File: config.mk
export PLATFORM = asap7
export DESIGN_NAME = axil_register_responder
export DESIGN_NICKNAME = d
export VERILOG_FILES = /design/src/rtl/axil_register_responder.sv
export SDC_FILE = /design/constraint.sdc
export NUM_CORES = 1
export LEC_CHECK = 0
export BUFFER_PORTS_ARGS = -buffer_cell BUFx2_ASAP7_75t_R
export CAP_MARGIN = 20
export CORE_MARGIN = 1
export CORE_UTILIZATION = 50
export CORNER = TC
export DETAILED_ROUTE_END_ITERATION = 16
export GPL_TIMING_DRIVEN = 0
export HOLD_SLACK_MARGIN = 10.0
export PLACE_DENSITY_LB_ADDON = 0.1
export SYNTH_ARGS = -nofsm -noshare
export SYNTH_HDL_FRONTEND = slang
export SYNTH_SLANG_ARGS = --single-unit
File: constraint.sdc
# times in ps, capacitances in fF
create_clock -name clock -period 495 [get_ports clock]
set_input_delay 99 -clock clock [delete_from_list [all_inputs] [get_ports clock]]
set_output_delay 99 -clock clock [all_outputs]
set_load 3 [all_outputs]
File: src/rtl/axil_register_responder.sv
// AXI4-Lite responder for a bank of 32-bit control registers at BASE_ADDRESS.
// Independent write (5-state) and read (2-state) channel FSMs with registered outputs.
module axil_register_responder #(
  parameter logic [31:0] BASE_ADDRESS = 32'h43C01000,
  parameter int          N_REGISTERS  = 8,
  parameter logic [31:0] RESET_VALUE  = 32'h0
) (
  input  logic                       clock,
  input  logic                       reset,
  input  logic [31:0]                axi_awaddr,
  input  logic                       axi_awvalid,
  output logic                       axi_awready,
  input  logic [31:0]                axi_wdata,
  input  logic [3:0]                 axi_wstrb,
  input  logic                       axi_wvalid,
  output logic                       axi_wready,
  output logic [1:0]                 axi_bresp,
  output logic                       axi_bvalid,
  input  logic                       axi_bready,
  input  logic [31:0]                axi_araddr,
  input  logic                       axi_arvalid,
  output logic                       axi_arready,
  output logic [31:0]                axi_rdata,
  output logic [1:0]                 axi_rresp,
  output logic                       axi_rvalid,
  input  logic                       axi_rready,
  output logic [32*N_REGISTERS-1:0]  reg_out,
  output logic [N_REGISTERS-1:0]     write_strobe
);

  localparam int          IW    = (N_REGISTERS > 1) ? $clog2(N_REGISTERS) : 1;
  localparam logic [31:0] SPAN  = 32'(4 * N_REGISTERS);
  localparam logic [1:0]  OKAY  = 2'b00;
  localparam logic [1:0]  SLVERR = 2'b10;

  typedef enum logic [2:0] {
    W_IDLE      = 3'd0,
    W_HAVE_ADDR = 3'd1,
    W_HAVE_DATA = 3'd2,
    W_COMMIT    = 3'd3,
    W_RESP      = 3'd4
  } w_state_t;

  typedef enum logic {
    R_IDLE = 1'b0,
    R_RESP = 1'b1
  } r_state_t;

  w_state_t                w_state_q;
  r_state_t                r_state_q;
  logic [31:0]             regs_q [N_REGISTERS];
  logic [31:0]             awaddr_q;
  logic [31:0]             wdata_q;
  logic [3:0]              wstrb_q;
  logic                    awready_q;
  logic                    wready_q;
  logic                    bvalid_q;
  logic [1:0]              bresp_q;
  logic [N_REGISTERS-1:0]  strobe_q;
  logic                    arready_q;
  logic                    rvalid_q;
  logic [31:0]             rdata_q;
  logic [1:0]              rresp_q;

  logic                    aw_hs;
  logic                    w_hs;
  logic                    ar_hs;
  logic [31:0]             wr_off;
  logic [31:0]             rd_off;
  logic                    wr_hit;
  logic                    rd_hit;
  logic [IW-1:0]           wr_idx;
  logic [IW-1:0]           rd_idx;
  logic [31:0]             commit_data_d;
  logic [31:0]             rdata_d;

  function automatic logic [31:0] merge_bytes(input logic [31:0] old_v,
                                              input logic [31:0] new_v,
                                              input logic [3:0]  strb);
    logic [31:0] result;
    result = old_v;
    for (int b = 0; b < 4; b++) begin
      result[8*b +: 8] = strb[b] ? new_v[8*b +: 8] : old_v[8*b +: 8];
    end
    return result;
  endfunction

  // Window decode: unsigned offset compare covers both ends; low two address bits drop out of the index.
  always_comb begin
    aw_hs         = axi_awvalid & awready_q;
    w_hs          = axi_wvalid & wready_q;
    ar_hs         = axi_arvalid & arready_q;
    wr_off        = awaddr_q - BASE_ADDRESS;
    wr_hit        = (awaddr_q >= BASE_ADDRESS) && (wr_off < SPAN);
    wr_idx        = wr_off[IW+1:2];
    rd_off        = axi_araddr - BASE_ADDRESS;
    rd_hit        = (axi_araddr >= BASE_ADDRESS) && (rd_off < SPAN);
    rd_idx        = rd_off[IW+1:2];
    commit_data_d = merge_bytes(regs_q[wr_idx], wdata_q, wstrb_q);
    rdata_d       = rd_hit ? regs_q[rd_idx] : 32'h0000_0000;
  end

  // Write channel FSM and register bank.
  always_ff @(posedge clock) begin
    if (reset) begin
      w_state_q <= W_IDLE;
      awready_q <= 1'b0;
      wready_q  <= 1'b0;
      bvalid_q  <= 1'b0;
      bresp_q   <= OKAY;
      strobe_q  <= '0;
      awaddr_q  <= 32'h0000_0000;
      wdata_q   <= 32'h0000_0000;
      wstrb_q   <= 4'h0;
      for (int i = 0; i < N_REGISTERS; i++) begin
        regs_q[i] <= RESET_VALUE;
      end
    end else begin
      strobe_q <= '0;
      case (w_state_q)
        W_IDLE: begin
          if (aw_hs) awaddr_q <= axi_awaddr;
          if (w_hs) begin
            wdata_q <= axi_wdata;
            wstrb_q <= axi_wstrb;
          end
          awready_q <= ~aw_hs;
          wready_q  <= ~w_hs;
          if (aw_hs && w_hs)  w_state_q <= W_COMMIT;
          else if (aw_hs)     w_state_q <= W_HAVE_ADDR;
          else if (w_hs)      w_state_q <= W_HAVE_DATA;
          else                w_state_q <= W_IDLE;
        end
        W_HAVE_ADDR: begin
          if (w_hs) begin
            wdata_q   <= axi_wdata;
            wstrb_q   <= axi_wstrb;
            wready_q  <= 1'b0;
            w_state_q <= W_COMMIT;
          end
        end
        W_HAVE_DATA: begin
          if (aw_hs) begin
            awaddr_q  <= axi_awaddr;
            awready_q <= 1'b0;
            w_state_q <= W_COMMIT;
          end
        end
        W_COMMIT: begin
          if (wr_hit) begin
            regs_q[wr_idx]   <= commit_data_d;
            strobe_q[wr_idx] <= 1'b1;
          end
          bresp_q   <= wr_hit ? OKAY : SLVERR;
          bvalid_q  <= 1'b1;
          w_state_q <= W_RESP;
        end
        W_RESP: begin
          if (axi_bready) begin
            bvalid_q  <= 1'b0;
            awready_q <= 1'b1;
            wready_q  <= 1'b1;
            w_state_q <= W_IDLE;
          end
        end
        default: begin
          awready_q <= 1'b0;
          wready_q  <= 1'b0;
          bvalid_q  <= 1'b0;
          w_state_q <= W_IDLE;
        end
      endcase
    end
  end

  // Read channel FSM; rdata samples the bank before any commit landing on the same edge.
  always_ff @(posedge clock) begin
    if (reset) begin
      r_state_q <= R_IDLE;
      arready_q <= 1'b0;
      rvalid_q  <= 1'b0;
      rdata_q   <= 32'h0000_0000;
      rresp_q   <= OKAY;
    end else begin
      case (r_state_q)
        R_IDLE: begin
          if (ar_hs) begin
            rdata_q   <= rdata_d;
            rresp_q   <= rd_hit ? OKAY : SLVERR;
            rvalid_q  <= 1'b1;
            arready_q <= 1'b0;
            r_state_q <= R_RESP;
          end else begin
            arready_q <= 1'b1;
          end
        end
        R_RESP: begin
          if (axi_rready) begin
            rvalid_q  <= 1'b0;
            arready_q <= 1'b1;
            r_state_q <= R_IDLE;
          end
        end
        default: begin
          rvalid_q  <= 1'b0;
          arready_q <= 1'b0;
          r_state_q <= R_IDLE;
        end
      endcase
    end
  end

  assign axi_awready  = awready_q;
  assign axi_wready   = wready_q;
  assign axi_bvalid   = bvalid_q;
  assign axi_bresp    = bresp_q;
  assign axi_arready  = arready_q;
  assign axi_rvalid   = rvalid_q;
  assign axi_rdata    = rdata_q;
  assign axi_rresp    = rresp_q;
  assign write_strobe = strobe_q;

  for (genvar g = 0; g < N_REGISTERS; g++) begin : g_reg_out
    assign reg_out[32*g +: 32] = regs_q[g];
  end

endmodule

Word-level counts from Yosys, hierarchy flattened
Memories as Yosys holds them, arrays and structs flattened.
Index checks and enable logic that the tools add are counted.
Cells by class
  add/sub/neg operators: 2
  order comparisons: 6
  equality and inequality tests: 13
  mux-type cells: 41
  bitwise logic cells: 11
  reduce and logical (&&, ||, !) cells: 24
Operator list (count)
  $ge A32 B31 Y1 const B: 2
  $lt A32 B6 Y1 const B: 2
  $mux W32: 2
  $sub A32 B31 Y32 const B: 2
  $mux W8: 4
  $reduce_or A32 Y1: 1
  $reduce_and A2 Y1: 9
  $mux W1: 17
  $pmux W3 S5: 1
  $mux W3: 4
  $mux W2: 5
  $ne A2 B2 Y1 const B: 5
  $reduce_and A3 Y1: 3
  $not A1 Y1: 8
  $pmux W1 S4: 2
  $reduce_or A2 Y1: 4
  $eq A3 B2 Y1 const B: 2
  $pmux W1 S2: 3
  $reduce_or A3 Y1: 2
  $logic_and A1 B1 Y1: 4
  $lt A3 B4 Y1 const B: 1
  $mux W4: 1
  $ne A1 B1 Y1 const B: 4
  $and A1 B1 Y1: 3
  6 further kinds: 6
Storage, ports and cells
  bits in registers: 121
  bits in writable memories: 256
  input port bits: 107
  output and inout port bits: 305
  logic and storage cells: 112
  memories: 1
Memory list
  regs_q: words 8, bits a word 32, rd ports 9, clocked after Yosys merged registers in 0, write ports 8, line 51  | logic [31:0] regs_q [N_REGISTERS];

Logic depth before layout (Yosys ltp)
Gate-level depths: netlist of run 1.
  depth after elaboration: 10
  gate-level depth with buffers: 10
  depth with buffers taken out: 6

Worst setup path before layout of run 1
Ideal clock, no wire load.
  kind: input to register
  start: in axi_araddr[28]
  end: reg rdata_q[10] (netlist: axi_rdata[10])
  library setup time: 17.9 ps
  arrival time: 336.7 ps
  data required time: 477.1 ps
  setup slack: 140.3 ps
  cell stages on the path: 7
  buffers on the path: 1
  path through: OR4x1 > XOR2x2 > AND4x1 > AND4x1 > BUFx2 > AND5x1 > OA21x2
Between the ends
  cells in the longest elaborated chain, start to end: 4
  elaborated cells on any way between the ends: 5
  classes of those cells: add/sub: 1; order compare: 2; mux: 1; reduce/logical: 1
Ends and longest elaborated chain
  start: declaration: line 20  | input logic [31:0] axi_araddr,
  $sub A32 B31 Y32: line 96  | rd_off = axi_araddr - BASE_ADDRESS;
  $lt A32 B6 Y1: line 97  | rd_hit = (axi_araddr >= BASE_ADDRESS) && (rd_off < SPAN);
  $logic_and A1 B1 Y1 *: line 97
  $mux W32 *: line 100  | rdata_d = rd_hit ? regs_q[rd_idx] : 32'h0000_0000;
  end signal: assignment: line 188  | rdata_q <= rdata_d;
  end: declaration: line 62  | logic [31:0] rdata_q;
Mark *: on every way between the ends. The rest lies on a longest branch, timed or not.
A chain may end at the register's enable or synchronous reset.

==> impl_metrics.ini, run 1 <==
[outcome]
status = completed

[route]
vias_per_cell = 7.82
totalWireLength_mm = 8.92
vias = 23700
post-route-drc-count = 0
drt_first_pass_iters = 4
dr.first_iter.drc_count = 483
ant_nets = 0
wl_per_cell_um = 2.95

[floorplan]
die_y_um = 26.0
die-area_um2 = 678
num_io_pins = 412
initial_core_util = 0.507
core_um2 = 570
core.rowCount = 88
die_w_um = 26.0

[logic_synthesis]
synth_cells = 2409
synth_seq_cells = 373
syn_avg_cell_area_um2 = 0.120
ys_warn_count = 1
ys_seq_area_frac = 0.377
syn_area_um2 = 289
ys_types = 34

[timing]
maxSlewViolCount = 0
fmax_mhz = 2570
relSlewSlack = 0.648
finalSetupViolCount = 0
period_share = 0.787
rsz0062_at_grt = no
setup_tns_ps = 0
fin_worst_skew_ps = 10.9
hold_ws_ps = 34.6
period_minus_slack_ps = 389
tightest_slew_ps = 113
finalHoldViolCount = 0

[clock_network]
clk_latency_ps = 95
cts_sinks = 373
postCtsSetupBuffers = 0
numCtsBuffers = 22
cts_tree = built
htreeDepth = 1
root_buffer = BUFx8
path_clk_slew_ps = 16
max-clock-path-buffers = 3
cts_resized = 0
hold_buffers = 0

[worst_setup_path]
worstPathArrival_ps = 464
end_kind = register
crit_buf_inv = 3
r2r_cells = 9
crit_required_ps = 570
slowest_stage = DFFHQNx1
crit_family = simple AND/OR/NAND/NOR gates
cp_slowest_stage_delay_ps = 67
rr_endpoint = regs_q[2][20]
reg2reg_from = awaddr_q[15]
worstSetupStartpointType = register
path_cells = AND4x2 > AND4x2 > OAI21x1 > OR5x1 > BUFx6f > BUFx12f > BUFx6f > OR3x1 > OAI21x1
worstSetupStartpoint = awaddr_q[15]
cp_max_fo = 10
r2r_setup_slack_ps = 106
path_class = reg2reg

[placed_design]
io_buffers = 404
placed_cells = 2990
placed_area_um2 = 324
gp_congestion = 0.620
dpl.hpwl_mm = 7.37

[global_route]
grt_max_degree = 23
grt_pass1_wl_mm = 12.7
first_global_vias = 21300
grt_overflow_total = 0
grt_usage = 0.153

[power]
power_w = 0.00189
p_per_area_nw_per_um2 = 5670
leakage_nw = 349
vdd.ir_drop.worst_mv = 2.62

[job]
maxCapViolCount = 0

[layout]
stdcell_count = 3028
drive_above_1_share = 0.425
area_growth_pct = 15.1
n_antenna_cell = 0
fin_area_um2 = 333
fin_nets = 2945

[hold_path]
worst_hold_path.endpoint = w_state_q[2]
holdPathStages = 3
hp-class = in2reg
min_from = axi_bready
metrics by stage:
| stage | worst slack (ps) | util |
|---|---|---|
| 6_report | 106 | 0.584 |
| 5_1_grt | 100 | 0.584 |
| 4_1_cts | 113 | 0.584 |
| 3_5_place_dp | 82.1 | 0.568 |
| 3_3_place_gp | 84.7 | 0.568 |
| 2_1_floorplan | 140 | - |
registers in the layout, indices dropped and copies added (netlist names), 3 cells and up:
register,count
awaddr_q,30
axi_rdata,32
regs_q,256
w_state_q,3
wdata_q,32
write_strobe,8
wstrb_q,4
layout by cell type (no fill, tap or decap), types with 2 or more instances in the layout:
cell | synthesis | layout
BUFx2 | 188 | 596
DFFHQNx1 | 373 | 373
INVx1 | 329 | 329
OAI21x1 | 260 | 260
OR2x2 | 258 | 258
OR3x1 | 245 | 245
NAND2x1 | 208 | 208
OA211x2 | 194 | 194
AO21x1 | 110 | 110
AND2x2 | 42 | 42
OA21x2 | 39 | 39
AND5x1 | 37 | 37
NOR2x1 | 24 | 24
BUFx16f | 0 | 20
NOR2x2 | 16 | 16
AND4x1 | 15 | 15
AND3x1 | 15 | 15
BUFx6f | 10 | 10
OR4x1 | 6 | 6
AOI21x1 | 5 | 5
BUFx3 | 5 | 5
AOI211x1 | 5 | 5
XOR2x2 | 4 | 4
NAND2x2 | 4 | 4
BUFx10 | 0 | 4
OR5x1 | 3 | 3
BUFx8 | 0 | 3
BUFx4f | 0 | 3
AND4x2 | 2 | 2
AO31x2 | 2 | 2
XNOR2x2 | 2 | 2
NOR3x1 | 2 | 2
TIELOx1 | 1 | 2
INVx3 | 0 | 2
cells by family after synthesis:
| family | synth area share |
|---|---|
| xor+xnor | 0.00333 |
| simple gates | 0.277 |
| other cells | 0.000151 |
| compound gates | 0.238 |
| buf+inv | 0.105 |
| flops | 0.377 |
report_power, final:
group	switching (W)	total, W	internal (W)
sequential	0.0000118	0.000934	0.000922
combinational	0.000159	0.000257	0.0000984
clock	0.000321	0.000694	0.000373
Yosys cell counts (all sizes together):
library cell | n | share of area
OAI22 | 1 | 0.00050
DFFHQN | 373 | 0.38
OA211 | 194 | 0.078
XOR2 | 4 | 0.0022
AO31 | 2 | 0.0016
NAND2 | 212 | 0.065
TIELO | 1 | 0.00015
NOR3 | 2 | 0.0011
NAND3 | 1 | 0.00056
AND5 | 38 | 0.016
OR2 | 258 | 0.078
AND4 | 17 | 0.0061
INV | 329 | 0.050
AOI21 | 5 | 0.0020
OA31 | 1 | 0.00076
AND2 | 42 | 0.013
AO21 | 110 | 0.033
XNOR2 | 2 | 0.0011
NOR2 | 40 | 0.015
OR4 | 6 | 0.0021
OA21 | 39 | 0.014
AND3 | 15 | 0.0045
OR3 | 245 | 0.074
OAI21 | 260 | 0.10
AOI211 | 5 | 0.0030
OR5 | 3 | 0.0012
BUF | 204 | 0.055
tightest hold or removal path: stages:
cell and delay, ps:
BUFx2 16, OR3x1 17, AOI21x1 9
layer usage:
| layer | GRT usage | up-vias | wire (µm) |
|---|---|---|---|
| M5 | 0.0268 | 12 | 288 |
| M7 | 0 | - | 3 |
| M3 | 0.322 | 1816 | 4330 |
| M6 | 0.00166 | 2 | 31 |
| M1 | - | 8813 | - |
| M2 | 0.333 | 12700 | 3070 |
| M4 | 0.0570 | 321 | 1200 |
area by class of cell:
class                   count  area [µm²]
clock inverters             3       0.292
clock buffers              35        8.84
multi-input cells        1502         150
fillers                  3293         237
flip-flops and latches    373         109
plain buffers             204        15.9
well taps                 176        5.13
inverters                 329        14.4
repair buffers            404        29.5
tie cells                   2      0.0875
worst max path at each step:
| stage | end | slack (ps) | depth (start not counted) |
|---|---|---|---|
| detailed placement | axi_rdata[20] | 82 | 8 |
| floorplan | axi_rdata[10] | 140 | 7 |
| global placement | axi_rdata[7] | 85 | 8 |
| global route | regs_q[2][25] | 100 | 9 |
| CTS | regs_q[1][28] | 113 | 9 |
| finish | regs_q[2][20] | 106 | 9 |
No activity file was read; power rests on OpenSTA's default activity.
==> inputs of run 2 (changes only) <==
==> constraint.sdc (replaced) <==
# times in ps, capacitances in fF
create_clock -name clock -period 360 [get_ports clock]
set_input_delay 72 -clock clock [delete_from_list [all_inputs] [get_ports clock]]
set_output_delay 72 -clock clock [all_outputs]
set_load 3 [all_outputs]
==> impl_metrics.ini, run 2 (same netlist as run 1, synthesis figures left out) <==
[global_route]
grt_pass1_wl_mm = 12.8
grt_overflow_total = 0
first_global_vias = 21800
grt_usage = 0.155
grt_max_degree = 23

[layout]
nFillCells = 3222
largest_reg_flops = 256
most-common-layout-cells = 655 x BUFx2, 373 x DFFHQNx1, 329 x INVx1
top_register = regs_q
n_antenna_cell = 0
area_growth_pct = 19.0
fin_util = 0.604
final_common_cell = BUFx2
drive_above_1_share = 0.445
fin_nets = 3045

[timing]
relSlewSlack = 0.649
finalSetupViolCount = 149
period_minus_slack_ps = 372
finalHoldViolCount = 0
tightest_slew_ps = 112
period_share = 1.03
setup_tns_ps = -1026
fin_ws_ps = -12.4
fin_worst_skew_ps = 10.4
fmax_mhz = 2690
rsz0062_at_grt = yes
maxSlewViolCount = 0

[placed_design]
place_ws_ps = -25.9
gp_congestion = 0.620
io_buffers = 404
dpl.hpwl_mm = 7.37

[worst_setup_path]
crit_required_ps = 436
path_class = reg2reg
cp_max_fo = 10
end_kind = register
r2r_cells = 9
worstSetupStartpointType = register
worstPathArrival_ps = 448

[job]
maxCapViolCount = 0

[route]
totalWireLength_mm = 9.12
drt_first_pass_iters = 4
ant_nets = 0
wl_per_cell_um = 2.91
vias_per_cell = 7.72
post-route-drc-count = 0
vias = 24100
dr.first_iter.drc_count = 488

[clock_network]
path_clk_slew_ps = 18
htreeDepth = 1
numCtsBuffers = 22
cts_sinks = 373
max-clock-path-buffers = 3
cts_tree = built
clk_latency_ps = 97
root_buffer = BUFx8

[hold_path]
holdPathStages = 2
hp-class = in2reg

[floorplan]
die-area_um2 = 678
die_w_um = 26.0
core_um2 = 570
core.rowCount = 88
num_io_pins = 412
die_y_um = 26.0
initial_core_util = 0.507

[power]
vdd.ir_drop.worst_mv = 3.47
power_w = 0.00262
p_per_area_nw_per_um2 = 7620
leakage_nw = 372

[outcome]
violations = setup timing
status = finished with violations
[run 2: routing by layer]
layer,vias to the layer above,wire length (µm),GRT usage
M7,-,0,0
M6,0,11,0.00166
M5,10,304,0.0284
M4,334,1180,0.0570
M3,1788,4480,0.329
M2,13000,3140,0.335
M1,9013,-,-
[run 2: repair_timing]
item	in CTS	in global routing
setup buffers	20	4
hold endpoints to repair	67	2
cloned	7	3
pin swaps	57	35
hold buffers	65	2
setup endpoints to repair	212	249
gates resized for setup	51	21
[run 2: cell type report]
type                    count  area [µm²]  share of cell area
clock inverters             3       0.292            0.000848
clock buffers              35        8.84              0.0257
multi-input cells        1502         150               0.436
plain buffers             204        18.0              0.0524
inverters                 329        14.4              0.0418
flip-flops and latches    373         109               0.316
well taps                 176        5.13              0.0149
tie cells                   2      0.0875            0.000254
repair buffers            504        38.3               0.111
[run 2: per-stage QoR]
stage / std cells / hold WS (ps) / area (µm²)
2_1_floorplan: 2410 / 56.6 / 289
3_3_place_gp: 2990 / 58.5 / 324
3_5_place_dp: 2990 / 59.5 / 324
4_1_cts: 3120 / 10.2 / 342
5_1_grt: 3128 / 13.9 / 344
6_report: 3128 / 17.2 / 344
[run 2: critical path: stages, from the launching register on]
cell and delay, ps:
DFFHQNx1 56, AND4x2 50, AO31x2 30, XOR2x2 29, OR5x1 61, BUFx6f 31, BUFx12f 24, BUFx12f 21
OR3x1 31, OAI21x1 10
[run 2: final timing paths]
path                      start       endpoint  slack [ps]
setup / recovery   awaddr_q[13]  regs_q[2][20]         -12
hold / removal    axi_awaddr[2]    awaddr_q[2]          17
setup reg to reg   awaddr_q[13]  regs_q[2][20]         -12
hold reg to reg    axi_rresp[1]   axi_rresp[1]          60
[run 2: power by group]
| part | internal [W] | total (W) | switching [W] |
|---|---|---|---|
| clock network | 0.000513 | 0.000957 | 0.000444 |
| logic | 0.000154 | 0.000380 | 0.000225 |
| registers | 0.00127 | 0.00128 | 0.0000153 |
==> inputs of run 3 (changes only) <==
--- a/config.mk
+++ b/config.mk
@@ -14,6 +14,7 @@
 export GPL_TIMING_DRIVEN = 0
 export HOLD_SLACK_MARGIN = 10.0
 export PLACE_DENSITY_LB_ADDON = 0.1
+export SLEW_MARGIN = 5
 export SYNTH_ARGS = -nofsm -noshare
 export SYNTH_HDL_FRONTEND = slang
 export SYNTH_SLANG_ARGS = --single-unit
==> constraint.sdc (replaced) <==
# times in ps, capacitances in fF
create_clock -name clock -period 360 [get_ports clock]
set_input_delay 54 -clock clock [delete_from_list [all_inputs] [get_ports clock]]
set_output_delay 54 -clock clock [all_outputs]
set_load 3 [all_outputs]
==> impl_metrics.ini, run 3 (same netlist as run 1, synthesis figures left out) <==
[route]
vias = 24700
drt_first_pass_iters = 4
ant_nets = 0
wirelength_m2_mm = 3.12
m4_wirelength_mm = 1.22
dr.first_iter.drc_count = 387
wl_per_cell_um = 2.88
vias_per_cell = 7.72
totalWireLength_mm = 9.20
route.m3.wl_mm = 4.53
post-route-drc-count = 0

[timing]
relSlewSlack = 0.675
finalHoldViolCount = 0
finalSetupViolCount = 134
tightest_slew_ps = 104
fin_worst_skew_ps = 10.4
rsz0062_at_grt = yes
fmax_mhz = 2690
period_minus_slack_ps = 372
hold_ws_ps = 17.9
fin_ws_ps = -12.4
period_share = 1.03
maxSlewViolCount = 0

[layout]
fin_util = 0.613
nFillCells = 3199
largest_reg_flops = 256
drive_above_1_share = 0.460
n_antenna_cell = 0
final_common_cell = BUFx2
area_growth_pct = 21.0
top_register = regs_q
most-common-layout-cells = 725 x BUFx2, 373 x DFFHQNx1, 329 x INVx1
fin_nets = 3114

[floorplan]
core.rowCount = 88
core_um2 = 570
die_y_um = 26.0
num_io_pins = 412
initial_core_util = 0.507
die-area_um2 = 678
die_w_um = 26.0

[placed_design]
dpl.hpwl_mm = 7.37
io_buffers = 404
place_ws_ps = -18.5
gp_congestion = 0.620

[clock_network]
cts_tree = built
path_clk_slew_ps = 17
htreeDepth = 1
cts_sinks = 373
clk_latency_ps = 96
numCtsBuffers = 22
root_buffer = BUFx8
max-clock-path-buffers = 3

[worst_setup_path]
r2r_cells = 9
path_class = reg2reg
worstSetupStartpointType = register
end_kind = register
worstPathArrival_ps = 447
cp_max_fo = 10
crit_required_ps = 435

[power]
power_w = 0.00263
leakage_nw = 377
vdd.ir_drop.worst_mv = 3.57
p_per_area_nw_per_um2 = 7530

[outcome]
violations = setup timing
status = finished with violations

[hold_path]
holdPathStages = 3
hp-class = in2reg

[global_route]
grt_usage = 0.156
grt_overflow_total = 0
grt_max_degree = 23
grt_pass1_wl_mm = 12.9
first_global_vias = 22200

[job]
maxCapViolCount = 0
==> run 3: changes by cell type in the layout (fill, tap and decap cells not counted), sizes merged <==
| cell | delta |
|---|---|
| BUF | +68 |
| AND5 | +1 |
==> run 3: routing by layer <==
| layer | global-route usage | part of all wire | vias to the layer above |
|---|---|---|---|
| M1 | - | - | 9155 |
| M2 | 0.333 | 0.34 | 13200 |
| M3 | 0.334 | 0.49 | 1915 |
| M4 | 0.0578 | 0.13 | 350 |
| M5 | 0.0282 | 0.034 | 8 |
| M6 | 0.00166 | 0.0014 | 2 |
| M7 | 0 | 0.00022 | - |
==> run 3: report_power, final <==
part | total, W | internal (W) | switching [W]
Sequential | 0.00128 | 0.00127 | 0.0000156
Combinational | 0.000393 | 0.000163 | 0.000229
Clock | 0.000957 | 0.000513 | 0.000443
Total | 0.00263 | 0.00194 | 0.000688
==> run 3: cell type report <==
cell class | count | area, µm² | share of cell area
sequential | 373 | 109 | 0.311
timing repair buffer | 572 | 43.4 | 0.124
clock buffer | 35 | 8.84 | 0.0253
buffer | 204 | 18.1 | 0.0518
clock inverter | 3 | 0.292 | 0.000834
tap | 176 | 5.13 | 0.0147
multi-input combinational | 1503 | 150 | 0.430
inverter | 329 | 14.4 | 0.0412
tie | 2 | 0.0875 | 0.000250
==> run 3: final timing paths <==
check                      from            end  slack (ps)
setup / recovery   awaddr_q[14]  regs_q[2][20]         -12
hold / removal    axi_awaddr[2]    awaddr_q[2]          18
setup reg to reg   awaddr_q[14]  regs_q[2][20]         -12
hold reg to reg    axi_rresp[1]   axi_rresp[1]          60
==> run 3: timing repair <==
action / CTS / global route
gates resized for setup: 51 / 33
endpoints found under the hold margin: 74 / 0
setup buffers: 20 / 1
gates cloned: 7 / 5
pin swaps: 57 / 48
setup endpoints to repair: 212 / 249
hold buffers: 137 / 0
==> run 3: per-stage QoR <==
stage          std cells  setup TNS, ps  area, µm²
2_1_floorplan       2410              0        289
3_3_place_gp        2990          -1570        324
3_5_place_dp        2990          -1611        324
4_1_cts             3192          -68.1        348
5_1_grt             3197          -1468        349
6_report            3197           -806        349
==> run 3: worst max-delay path, stage by stage (launching register included) <==
cell and delay, ps:
DFFHQNx1 57, AND4x2 50, AO31x2 29, XOR2x2 29, OR5x1 61, BUFx6f 31
BUFx12f 24, BUFx12f 21, OR3x1 32, OAI21x1 10
